## src/rtl/ps2_host_tx.sv

```systemverilog
// PS/2 host-to-device transmitter: inhibits the bus, issues a request-to-send, then clocks
// one command byte out on device-generated falling edges and reports ACK, NACK or timeout.
module ps2_host_tx #(
  parameter int unsigned INHIBIT_CYCLES = 12000,
  parameter int unsigned TIMEOUT_CYCLES = 200000
) (
  input  logic       clk_i,
  input  logic       rst_ni,
  input  logic [7:0] tx_data_i,
  input  logic       tx_valid_i,
  output logic       tx_ready_o,
  output logic       busy_o,
  output logic       tx_done_o,
  output logic       tx_err_o,
  output logic [1:0] err_code_o,
  input  logic       ps2_clk_i,
  input  logic       ps2_data_i,
  output logic       ps2_clk_oe_o,
  output logic       ps2_data_oe_o
);

  localparam int unsigned MaxCycles = (INHIBIT_CYCLES > TIMEOUT_CYCLES) ? INHIBIT_CYCLES
                                                                         : TIMEOUT_CYCLES;
  localparam int unsigned CntW      = $clog2(MaxCycles + 1);

  localparam logic [1:0] ErrTimeout = 2'b01;
  localparam logic [1:0] ErrNack    = 2'b10;

  typedef enum logic [2:0] {
    StIdle,
    StInhibit,
    StReq,
    StXfer,
    StAck,
    StWaitIdle,
    StDone,
    StErr
  } state_e;

  state_e          state_q;
  logic [CntW-1:0] cnt_q;
  logic [3:0]      nfall_q;
  logic [7:0]      data_q;
  logic            parity_q;
  logic            clk_s1_q, clk_s2_q, clk_prev_q;
  logic            data_s1_q, data_s2_q;
  logic            clk_oe_q, data_oe_q;
  logic            done_q, err_q;
  logic [1:0]      err_code_q;

  logic fall;
  logic timeout;
  logic drive_low;

  assign fall    = clk_prev_q & ~clk_s2_q;
  assign timeout = (cnt_q == CntW'(TIMEOUT_CYCLES - 1));

  // Data-line level the host wants for the current state and bit position.
  always_comb begin
    drive_low = 1'b0;
    unique case (state_q)
      StReq: drive_low = 1'b1;
      StXfer: begin
        if (nfall_q == 4'd0) begin
          drive_low = 1'b1;
        end else if (nfall_q <= 4'd8) begin
          drive_low = ~data_q[3'(nfall_q - 4'd1)];
        end else if (nfall_q == 4'd9) begin
          drive_low = ~parity_q;
        end else begin
          drive_low = 1'b0;
        end
      end
      default: drive_low = 1'b0;
    endcase
  end

  always_ff @(posedge clk_i or negedge rst_ni) begin
    if (!rst_ni) begin
      state_q    <= StIdle;
      cnt_q      <= '0;
      nfall_q    <= 4'd0;
      data_q     <= 8'h00;
      parity_q   <= 1'b0;
      clk_s1_q   <= 1'b1;
      clk_s2_q   <= 1'b1;
      clk_prev_q <= 1'b1;
      data_s1_q  <= 1'b1;
      data_s2_q  <= 1'b1;
      clk_oe_q   <= 1'b0;
      data_oe_q  <= 1'b0;
      done_q     <= 1'b0;
      err_q      <= 1'b0;
      err_code_q <= 2'b00;
    end else begin
      clk_s1_q   <= ps2_clk_i;
      clk_s2_q   <= clk_s1_q;
      clk_prev_q <= clk_s2_q;
      data_s1_q  <= ps2_data_i;
      data_s2_q  <= data_s1_q;

      clk_oe_q   <= (state_q == StInhibit) || (state_q == StReq);
      data_oe_q  <= drive_low;
      done_q     <= 1'b0;
      err_q      <= 1'b0;
      err_code_q <= 2'b00;

      unique case (state_q)
        StIdle: begin
          if (tx_valid_i) begin
            data_q   <= tx_data_i;
            parity_q <= ~^tx_data_i;
            cnt_q    <= '0;
            state_q  <= StInhibit;
          end
        end
        StInhibit: begin
          if (cnt_q == CntW'(INHIBIT_CYCLES - 1)) begin
            state_q <= StReq;
          end else begin
            cnt_q <= cnt_q + CntW'(1);
          end
        end
        StReq: begin
          cnt_q   <= '0;
          nfall_q <= 4'd0;
          state_q <= StXfer;
        end
        StXfer: begin
          // A device edge takes priority over an expiring timeout.
          if (fall) begin
            cnt_q   <= '0;
            nfall_q <= nfall_q + 4'd1;
            if (nfall_q == 4'd9) begin
              state_q <= StAck;
            end
          end else if (timeout) begin
            err_q      <= 1'b1;
            err_code_q <= ErrTimeout;
            state_q    <= StErr;
          end else begin
            cnt_q <= cnt_q + CntW'(1);
          end
        end
        StAck: begin
          if (fall) begin
            cnt_q <= '0;
            if (data_s2_q) begin
              err_q      <= 1'b1;
              err_code_q <= ErrNack;
              state_q    <= StErr;
            end else begin
              state_q <= StWaitIdle;
            end
          end else if (timeout) begin
            err_q      <= 1'b1;
            err_code_q <= ErrTimeout;
            state_q    <= StErr;
          end else begin
            cnt_q <= cnt_q + CntW'(1);
          end
        end
        StWaitIdle: begin
          if (clk_s2_q && data_s2_q) begin
            done_q  <= 1'b1;
            state_q <= StDone;
          end else if (fall) begin
            cnt_q <= '0;
          end else if (timeout) begin
            err_q      <= 1'b1;
            err_code_q <= ErrTimeout;
            state_q    <= StErr;
          end else begin
            cnt_q <= cnt_q + CntW'(1);
          end
        end
        StDone:  state_q <= StIdle;
        StErr:   state_q <= StIdle;
        default: state_q <= StIdle;
      endcase
    end
  end

  assign tx_ready_o    = (state_q == StIdle);
  assign busy_o        = (state_q != StIdle);
  assign tx_done_o     = done_q;
  assign tx_err_o      = err_q;
  assign err_code_o    = err_code_q;
  assign ps2_clk_oe_o  = clk_oe_q;
  assign ps2_data_oe_o = data_oe_q;

endmodule

```

## config.mk

```make
export PLATFORM = ihp-sg13g2
export DESIGN_NAME = ps2_host_tx
export DESIGN_NICKNAME = d
export VERILOG_FILES = /design/src/rtl/ps2_host_tx.sv
export SDC_FILE = /design/constraint.sdc
export NUM_CORES = 1
export LEC_CHECK = 0
export ABC_AREA = 1
export BUFFER_PORTS_ARGS = -buffer_cell sg13g2_buf_2
export CELL_PAD_IN_SITES_DETAIL_PLACEMENT = 0
export CELL_PAD_IN_SITES_GLOBAL_PLACEMENT = 1
export CORE_MARGIN = 35
export CORE_UTILIZATION = 27
export CTS_CLUSTER_DIAMETER = 100
export DETAILED_ROUTE_END_ITERATION = 12
export PLACE_DENSITY_LB_ADDON = 0.1
export SLEW_MARGIN = 40
export SYNTH_ARGS = -nofsm -noshare
export SYNTH_HDL_FRONTEND = slang
export SYNTH_SLANG_ARGS = --single-unit
```

## constraint.sdc

```tcl
create_clock -name clk_i -period 3.3 [get_ports clk_i]
set_input_delay 0.66 -clock clk_i [delete_from_list [all_inputs] [get_ports clk_i]]
set_output_delay 0.66 -clock clk_i [all_outputs]
set_load 0.005 [all_outputs]
```

==> metrics.csv, run 1 <==
metric,value,unit
status,finished clean,
post_cts resized,0,
post-synthesis cell area,0.004291,sq mm
leak pwr,671.6,nW
Cell Pwr Density,349.9,mW/mm^2
most numerous cell in the Yosys netlist,dfrbpq_1,
r2r worst-path depth,14,
wire per inst,25.31,microns
path type of the worst setup path,reg -> out,
PortBufs,20,
R2R Path Start,cnt_q[10]$_DFFE_PN0P_,
Critical Path RT,2.64,ns
ranking of synthesized cells by area,"dfrbpq_1 (51%), nor2_1 (6.8%), inv_1 (4.4%), nand2_1 (4.2%), nor3_2 (4.2%)",
GPL Wtd Cong,0.4996,
Die Y,196.1,microns
post-synthesis sequential area ratio,51.38,%
Comb power frac,26.2,%
Residual DRC,0,
gr ovfl total,0,
Syn Nets,285,
syn avg cell area,15.78,sq um
total negative slack,0,ns
worst min path class,reg -> reg,
DR vias/cell,5.810,
initial antenna violation count,0,
ys flop type,dfrbpq_1,
top-area cell type share of the netlist area,51.38,%
Syn-to-layout area delta,7.907,%
crit path time final,1.593,ns
Clock Latency Late Sink,0.24,ns
arrival time worst endpoint,0.93,ns
hold path start,data_s1_q$_DFF_PN1_,
placed wire-length estimate,6.280,mm
starting density of the core,28.21,%
Switching Share,27.90,%
first-pass GRT wire length,12.39,mm
DRT Pass-1 Iters,4,
Worst-path clk slew,0.05,ns
max_cap viols,0,
"worst slack, placed",1.518,ns
RSZ-0062 raised after global routing,no,
pins over their fanout limit,0,
# IOs,21,
DR iter-0 viols,34,
# fillers,1043,
count of final setup violators,0,
Slew Limit Headroom,89.53,%
Unique masters post-synth,29,
fmax,0.6276,GHz
cts bufs inserted,9,
Finished Cell Area,0.004630,sq mm
routed via count,1801,
largest net degree at the start of global routing,9,
worst vdd ir,2.600,mV
Synth top cells by count,"dfrbpq_1 (45), nor2_1 (40), inv_1 (35), nand2_1 (25)",
ANT nets after route,0,
Synth Instances,272,
share of layout cells above drive strength 1,20.65,%
crit start category,flip-flop,
CTS tree,done,
cell taking the most area after synthesis,dfrbpq_1,
Tot GR Track Use,2.829,%
CTS Root Cell,buf_4,
FF-to-FF End,cnt_q[7]$_DFFE_PN0P_,
nets,322,
clock network fraction of design power,14.3,%
Worst Tran Pin Value,0.2625,ns
Reg2Reg Setup Slack,1.72,ns
setup ws final,1.707,ns
Tapcells,0,
setup bufs post-CTS,0,
Yosys Warn Count,1,
Seq pwr share,59.5,%
"Hold Vio Cnt, Final",0,
Setup crit end kind,primary output,
H-tree depth,3,
vias in the first global route,1948,
max-slew violation count,0,
critical-path maximum fanout,5,
post-route core utilization,30.44,%
die width,196.1,microns
Internal Pwr Total,1.168,mW
Synth Register Bits,45,
final period utilization,48.28,%
core area,0.01521,sq mm
maximum clock path buffer count,2,
die area,0.03844,sq mm
hold path cells,0,
worst hold endpoint,data_s2_q$_DFF_PN1_,
row count,32,
clock sinks,45,
CTS Hold Bufs,0,
overall power,1.620,mW
final WL,7.845,mm
diodes inserted,0,
net switching power,0.4520,mW
Area after DPL,0.004483,sq mm
Final Skew,0.01047,ns
## metal layers
metal   routed length [microns]  up-vias  global-route usage [%]
Metal5                        0        -                       0
Metal4                       22        0                       0
Metal3                     4156        4                   5.405
Metal2                     3665      813                   5.924
Metal1                        -      984                       -
## power groups by stage
stage               clock network, mW  registers [mW]  logic (mW)
floorplan                           0           0.960       0.342
global placement                    0           0.979       0.442
detailed placement                  0           0.977       0.434
CTS                             0.240           0.968       0.435
global route                    0.259           0.976       0.485
finish                          0.231           0.964       0.425
## critical path, stage by stage, from the launching register on
cell	delay (ns)
dfrbpq_1	0.23
nor2_1	0.12
inv_2	0.07
nor2_2	0.11
inv_1	0.08
buf_2	0.09
## kinds of logic after synthesis
logic type	share of synthesized area [%]
simple gates	27.53
flops	51.38
buf+inv	6.977
compound gates	8.368
mux	3.383
xor+xnor	2.368
## state kept, by name, indices dropped and copies added (netlist names), 2 cells and up
name / flops
err_code_o: 2
nfall_q: 4
data_q: 8
cnt_q: 18
state_q: 3
## layout by cell type (no fill, tap or decap), types with 9 or more instances in the layout
cell | netlist | final
dfrbpq_1 | 45 | 45
nor2_1 | 40 | 40
inv_1 | 35 | 38
nand2_1 | 25 | 25
buf_2 | 0 | 20
a21oi_1 | 16 | 16
o21ai_1 | 16 | 16
nor3_1 | 14 | 14
nor3_2 | 11 | 11
buf_4 | 0 | 9
buf_1 | 1 | 9
## metrics by stage
stage,std cells,hold slack [ns]
final,310,0.1967
after CTS,310,0.1985
after global placement,298,0.1889
after detailed placement,298,0.1859
after floorplan,272,0.1836
after global routing,310,0.1995
## layout make-up
| type | count | area (sq um) | area share (%) |
|---|---|---|---|
| clock inverter | 3 | 16.33 | 0.3527 |
| multi-input combinational | 182 | 1787 | 38.60 |
| inverter | 42 | 244.9 | 5.290 |
| sequential | 45 | 2205 | 47.61 |
| clock buffer | 9 | 130.6 | 2.821 |
| timing repair buffer | 29 | 246.8 | 5.329 |
## worst max path at each step
stage / slack [ns] / cells past startpoint / start / endpoint
floorplan: 1.89 / 7 / tx_valid_i / cnt_q[17]$_DFFE_PN0P_
global route: 1.47 / 14 / cnt_q[10]$_DFFE_PN0P_ / cnt_q[7]$_DFFE_PN0P_
detailed placement: 1.52 / 7 / tx_valid_i / cnt_q[2]$_DFFE_PN0P_
finish: 1.71 / 5 / state_q[2]$_DFFE_PN0P_ / busy_o
CTS: 1.65 / 5 / state_q[2]$_DFFE_PN0P_ / busy_o
global placement: 1.57 / 7 / tx_valid_i / cnt_q[3]$_DFFE_PN0P_
Power figures use the tool's default switching activity.
==> run 2, diff against run 1 <==
Clock period 3.3 ns to 1.5 ns, I/O delays scaled along.
==> metrics.csv, run 2 (synthesis gave the netlist of run 1 again) <==
metric,value,unit,change
final period utilization,91.51,%,
# IOs,21,,unchanged
Clock Latency Late Sink,0.23,ns,was 0.24 ns
Finished Cell Area,0.004781,sq mm,was 0.004630 sq mm
diodes inserted,0,,unchanged
final WL,8.216,mm,was 7.845 mm
WL Metal2,3.961,mm,was 3.665 mm
Area after DPL,0.004569,sq mm,was 0.004483 sq mm
Tot GR Track Use,2.953,%,was 2.829%
Critical Path RT,1.62,ns,was 2.64 ns
hold slack,0.1818,ns,was 0.1967 ns
placed wire-length estimate,6.577,mm,was 6.280 mm
Top reg by flops,cnt_q,,unchanged
Cell Pwr Density,765.2,mW/mm^2,was 349.9 mW/mm^2
hold path start,ps2_clk_i,,was data_s1_q$_DFF_PN1_
critical-path maximum fanout,6,,was 5
CTS Hold Bufs,0,,unchanged
die area,0.03844,sq mm,unchanged
worst hold endpoint,clk_s1_q$_DFF_PN1_,,was data_s2_q$_DFF_PN1_
maximum clock path buffer count,2,,unchanged
r2r worst-path depth,13,,was 14
worst min path class,in -> reg,,was reg -> reg
FF-to-FF End,cnt_q[17]$_DFFE_PN0P_,,was cnt_q[7]$_DFFE_PN0P_
GPL Wtd Cong,0.4978,,was 0.4996
max reg flops,18,,unchanged
total negative slack,0,ns,unchanged
overall power,3.658,mW,was 1.620 mW
Setup crit end kind,flip-flop,,was primary output
cts bufs inserted,9,,unchanged
PortBufs,20,,unchanged
path type of the worst setup path,reg -> reg,,was reg -> out
vias in the first global route,2070,,was 1948
initial antenna violation count,0,,unchanged
row count,32,,unchanged
share of layout cells above drive strength 1,24.38,%,was 20.65%
gr ovfl total,0,,unchanged
nets,336,,was 322
Die Y,196.1,microns,unchanged
Top Metal Used,Metal4,,unchanged
crit path time final,1.373,ns,
largest net degree at the start of global routing,9,,unchanged
routed via count,1854,,was 1801
CTS Root Cell,buf_4,,unchanged
CTS tree,done,,unchanged
DRT Pass-1 Iters,4,,unchanged
Syn-to-layout area delta,11.42,%,was 7.907%
hold path cells,2,,was 0
status,finished clean,,unchanged
worst vdd ir,7.946,mV,was 2.600 mV
pins over their fanout limit,0,,unchanged
max_cap viols,0,,unchanged
arrival time worst endpoint,1.49,ns,was 0.93 ns
Worst-path clk slew,0.05,ns,about the same
Final Skew,0.005942,ns,was 0.01047 ns
core area,0.01521,sq mm,unchanged
count of final setup violators,0,,unchanged
first-pass GRT wire length,13.00,mm,was 12.39 mm
biggest regs,"cnt_q: 18 flops, data_q: 8 flops, nfall_q: 4 flops",,unchanged
DR WL Metal3,4.243,mm,was 4.156 mm
starting density of the core,28.21,%,unchanged
max-slew violation count,0,,unchanged
post-route core utilization,31.43,%,was 30.44%
most frequent cells in the layout,"dfrbpq_1 (44), inv_1 (38), nor2_1 (37), buf_2 (26), nand2_1 (23)",,"was dfrbpq_1 (45), nor2_1 (40), inv_1 (38), nand2_1 (25), buf_2 (20)"
Tapcells,0,,unchanged
"most common cell after layout, fill and taps aside",dfrbpq_1,,unchanged
Reg2Reg Setup Slack,0.13,ns,was 1.72 ns
R2R Path Start,state_q[1]$_DFFE_PN0P_,,was cnt_q[10]$_DFFE_PN0P_
DR vias/cell,5.722,,was 5.810
clock sinks,45,,unchanged
wire per inst,25.36,microns,was 25.31 microns
ANT nets after route,0,,unchanged
Crit. Startpoint,state_q[1]$_DFFE_PN0P_,,was state_q[2]$_DFFE_PN0P_
routed wl Metal4,11,microns,was 22 microns
Worst Tran Pin Value,0.2502,ns,was 0.2625 ns
H-tree depth,3,,unchanged
DR iter-0 viols,29,,was 34
Slew Limit Headroom,90.02,%,was 89.53%
fmax,0.7285,GHz,
RSZ-0062 raised after global routing,no,,unchanged
"Hold Vio Cnt, Final",0,,unchanged
crit start category,flip-flop,,unchanged
Residual DRC,0,,unchanged
die width,196.1,microns,unchanged
leak pwr,659.2,nW,was 671.6 nW
==> run 2: where the power goes <==
| part | switching, mW | internal (mW) |
|---|---|---|
| combinational | 0.643 | 0.403 |
| sequential | 0.115 | 2.01 |
| clock | 0.261 | 0.226 |
==> run 2: final cells by class <==
class                           instances  area [sq um]
Clock buffer                            9         130.6
Clock inverter                          3         16.33
Fill cell                            1062         10430
Inverter                               42         244.9
Multi-Input combinational cell        182          1823
Sequential cell                        45          2206
Timing Repair Buffer                   43         359.3
==> run 2: worst max path at each step <==
stage | end | slack [ns] | cells past startpoint
5_1_grt | cnt_q[9]$_DFFE_PN0P_ | 0.007 | 9
4_1_cts | cnt_q[2]$_DFFE_PN0P_ | 0.008 | 12
3_3_place_gp | cnt_q[9]$_DFFE_PN0P_ | 0.06 | 10
2_1_floorplan | cnt_q[17]$_DFFE_PN0P_ | 0.32 | 11
6_report | cnt_q[17]$_DFFE_PN0P_ | 0.13 | 13
3_5_place_dp | cnt_q[2]$_DFFE_PN0P_ | 0.05 | 12
==> run 2: routing by layer <==
layer / vias to the layer above / GRT usage (%)
Metal5: - / 0
Metal4: 0 / 0
Metal3: 4 / 5.742
Metal2: 834 / 6.058
Metal1: 1016 / -
==> run 2: metrics by stage <==
stage                     worst slack [ns]  std cells
after floorplan                     0.3193        272
after global placement             0.05585        309
after detailed placement           0.04578        309
after CTS                         0.008256        321
after global routing              0.006570        324
final                               0.1273        324
==> run 2: critical path: stages (launching register included) <==
cell	delay [ns]
dfrbpq_1	0.27
inv_2	0.05
nand2_1	0.07
nor2_2	0.04
inv_2	0.06
nor3_2	0.06
nor3_2	0.10
buf_1	0.10
nand4_1	0.12
buf_2	0.13
nor2_2	0.09
nand2_2	0.08
a21oi_2	0.06
nor2_1	0.03
==> run 2: timing repair <==
item	in CTS	in global routing
gates resized for setup	0	12
setup buffers	0	3
setup endpoints to repair	0	15
==> run 3, diff against run 2 <==
Settings changed: CORE_ASPECT_RATIO set to 0.7, CORE_MARGIN 35 to 24.
==> metrics.csv, run 3 (synthesis gave the netlist of run 1 again) <==
metric,value,unit,change
Top reg by flops,cnt_q,,unchanged
Worst-path clk slew,0.03,ns,was 0.05 ns
CTS tree,done,,unchanged
arrival time worst endpoint,1.41,ns,was 1.49 ns
Tot GR Track Use,3.885,%,was 2.953%
hold path cells,0,,was 2
area of the multi-input gates,0.001805,sq mm,was 0.001823 sq mm
biggest regs,"cnt_q: 18 flops, data_q: 8 flops, nfall_q: 4 flops",,unchanged
pins over their fanout limit,0,,unchanged
Cell Pwr Density,822.1,mW/mm^2,was 765.2 mW/mm^2
initial antenna violation count,0,,unchanged
hold slack,0.1897,ns,was 0.1818 ns
PortBufs,20,,unchanged
worst hold endpoint,data_s2_q$_DFF_PN1_,,was clk_s1_q$_DFF_PN1_
placed wire-length estimate,6.526,mm,was 6.577 mm
path type of the worst setup path,reg -> reg,,unchanged
Finished Cell Area,0.004886,sq mm,was 0.004781 sq mm
total negative slack,0,ns,unchanged
Die Y,153.5,microns,was 196.1 microns
final WL,8.191,mm,was 8.216 mm
Reg2Reg Setup Slack,0.14,ns,was 0.13 ns
vias in the first global route,2115,,was 2070
nets,338,,was 336
routed via count,1918,,was 1854
Final Skew,0.005444,ns,was 0.005942 ns
max reg flops,18,,unchanged
max-slew violation count,0,,unchanged
diodes inserted,0,,unchanged
Residual DRC,0,,unchanged
DRT Pass-1 Iters,4,,unchanged
die width,198.7,microns,was 196.1 microns
core area,0.01533,sq mm,was 0.01521 sq mm
Clock Latency Late Sink,0.18,ns,was 0.23 ns
cts bufs inserted,9,,unchanged
starting density of the core,27.98,%,was 28.21%
r2r worst-path depth,12,,was 13
crit path time final,1.362,ns,was 1.373 ns
ANT nets after route,0,,unchanged
Setup crit end kind,flip-flop,,unchanged
Tapcells,0,,unchanged
first-pass GRT wire length,13.05,mm,was 13.00 mm
Cells after DPL,313,,was 309
worst min path class,reg -> reg,,was in -> reg
status,finished clean,,unchanged
most frequent cells in the layout,"dfrbpq_1 (44), inv_1 (38), nor2_1 (38), nand2_1 (24), buf_2 (24)",,"was dfrbpq_1 (44), inv_1 (38), nor2_1 (37), buf_2 (26), nand2_1 (23)"
post-route core utilization,31.87,%,was 31.43%
hold path start,data_s1_q$_DFF_PN1_,,was ps2_clk_i
DR vias/cell,5.883,,was 5.722
Syn-to-layout area delta,13.87,%,was 11.42%
# fillers,1039,,was 1062
H-tree depth,3,,unchanged
crit start category,flip-flop,,unchanged
final non-filler cell total,326,,was 324
die area,0.03049,sq mm,was 0.03844 sq mm
row count,27,,was 32
CTS Root Cell,buf_8,,was buf_4
gr ovfl total,0,,unchanged
Critical Path RT,1.54,ns,was 1.62 ns
fmax,0.7343,GHz,was 0.7285 GHz
critical-path maximum fanout,8,,was 6
maximum clock path buffer count,2,,unchanged
max_cap viols,0,,unchanged
DR iter-0 viols,63,,was 29
leak pwr,668.1,nW,was 659.2 nW
Worst Tran Pin Value,0.2162,ns,was 0.2502 ns
R2R Path Start,cnt_q[1]$_DFFE_PN0P_,,was state_q[1]$_DFFE_PN0P_
FF-to-FF End,cnt_q[9]$_DFFE_PN0P_,,was cnt_q[17]$_DFFE_PN0P_
largest net degree at the start of global routing,9,,unchanged
"Hold Vio Cnt, Final",0,,unchanged
overall power,4.017,mW,was 3.658 mW
"most common cell after layout, fill and taps aside",dfrbpq_1,,unchanged
# IOs,21,,unchanged
Slew Limit Headroom,91.38,%,was 90.02%
RSZ-0062 raised after global routing,no,,unchanged
setup ws final,0.1382,ns,was 0.1273 ns
clock sinks,45,,unchanged
GPL Wtd Cong,0.4710,,was 0.4978
worst vdd ir,8.765,mV,was 7.946 mV
wire per inst,25.13,microns,was 25.36 microns
"worst slack, placed",-0.1223,ns,was 0.04578 ns
share of layout cells above drive strength 1,23.31,%,was 24.38%
CTS Hold Bufs,0,,unchanged
final period utilization,90.79,%,was 91.51%
Area after DPL,0.004612,sq mm,was 0.004569 sq mm
sequential cell area,0.002206,sq mm,unchanged
count of final setup violators,0,,unchanged
==> run 3: what timing repair did <==
item                                    4_1_cts  5_1_grt
setup buffers                                 0        1
gates resized for setup                       2        9
pin swaps                                     0        1
endpoints found under the setup margin        8       13
==> run 3: worst max path at each step <==
stage                           start               endpoint  slack [ns]  cells after the start
2_1_floorplan    cnt_q[1]$_DFFE_PN0P_  cnt_q[17]$_DFFE_PN0P_        0.32                     11
3_3_place_gp   state_q[2]$_DFFE_PN0P_   cnt_q[6]$_DFFE_PN0P_        0.07                     12
3_5_place_dp   state_q[2]$_DFFE_PN0P_   cnt_q[9]$_DFFE_PN0P_       -0.12                     11
4_1_cts         cnt_q[10]$_DFFE_PN0P_   cnt_q[3]$_DFFE_PN0P_       0.009                     13
5_1_grt          cnt_q[1]$_DFFE_PN0P_  cnt_q[17]$_DFFE_PN0P_       0.002                     12
6_report         cnt_q[1]$_DFFE_PN0P_   cnt_q[9]$_DFFE_PN0P_        0.14                     12
==> run 3: layer usage <==
layer   wire length (microns)  track usage, %  vias up  share of wire (%)
Metal4                     62               0        0               0.76
Metal2                   3574           7.680      882                 44
Metal3                   4554           7.790       13                 56
Metal5                      0               0        -                  0
Metal1                      -               -     1023                  -
==> run 3: worst max-delay path, cell delays in order, from the launching register on <==
cell	delay [ns]
dfrbpq_1	0.20
nand2_2	0.08
nor2_2	0.08
nand2_2	0.07
nor2b_2	0.11
nand2_2	0.09
nand2_1	0.04
nand3_1	0.11
nand2_2	0.08
nor2_2	0.06
buf_8	0.08
buf_4	0.11
nor3_2	0.12
==> run 3: cell type report <==
class / instances / share of cell area, %
Clock buffer: 9 / 4.345
Clock inverter: 3 / 0.3342
Inverter: 42 / 5.013
Multi-Input combinational cell: 182 / 36.95
Sequential cell: 45 / 45.15
Timing Repair Buffer: 45 / 8.206
==> run 3: power by group <==
part	switching, mW	total (mW)	internal, mW
sequential	0.128	2.14	2.01
clock	0.324	0.772	0.447
combinational	0.660	1.10	0.443
total	1.11	4.02	2.90
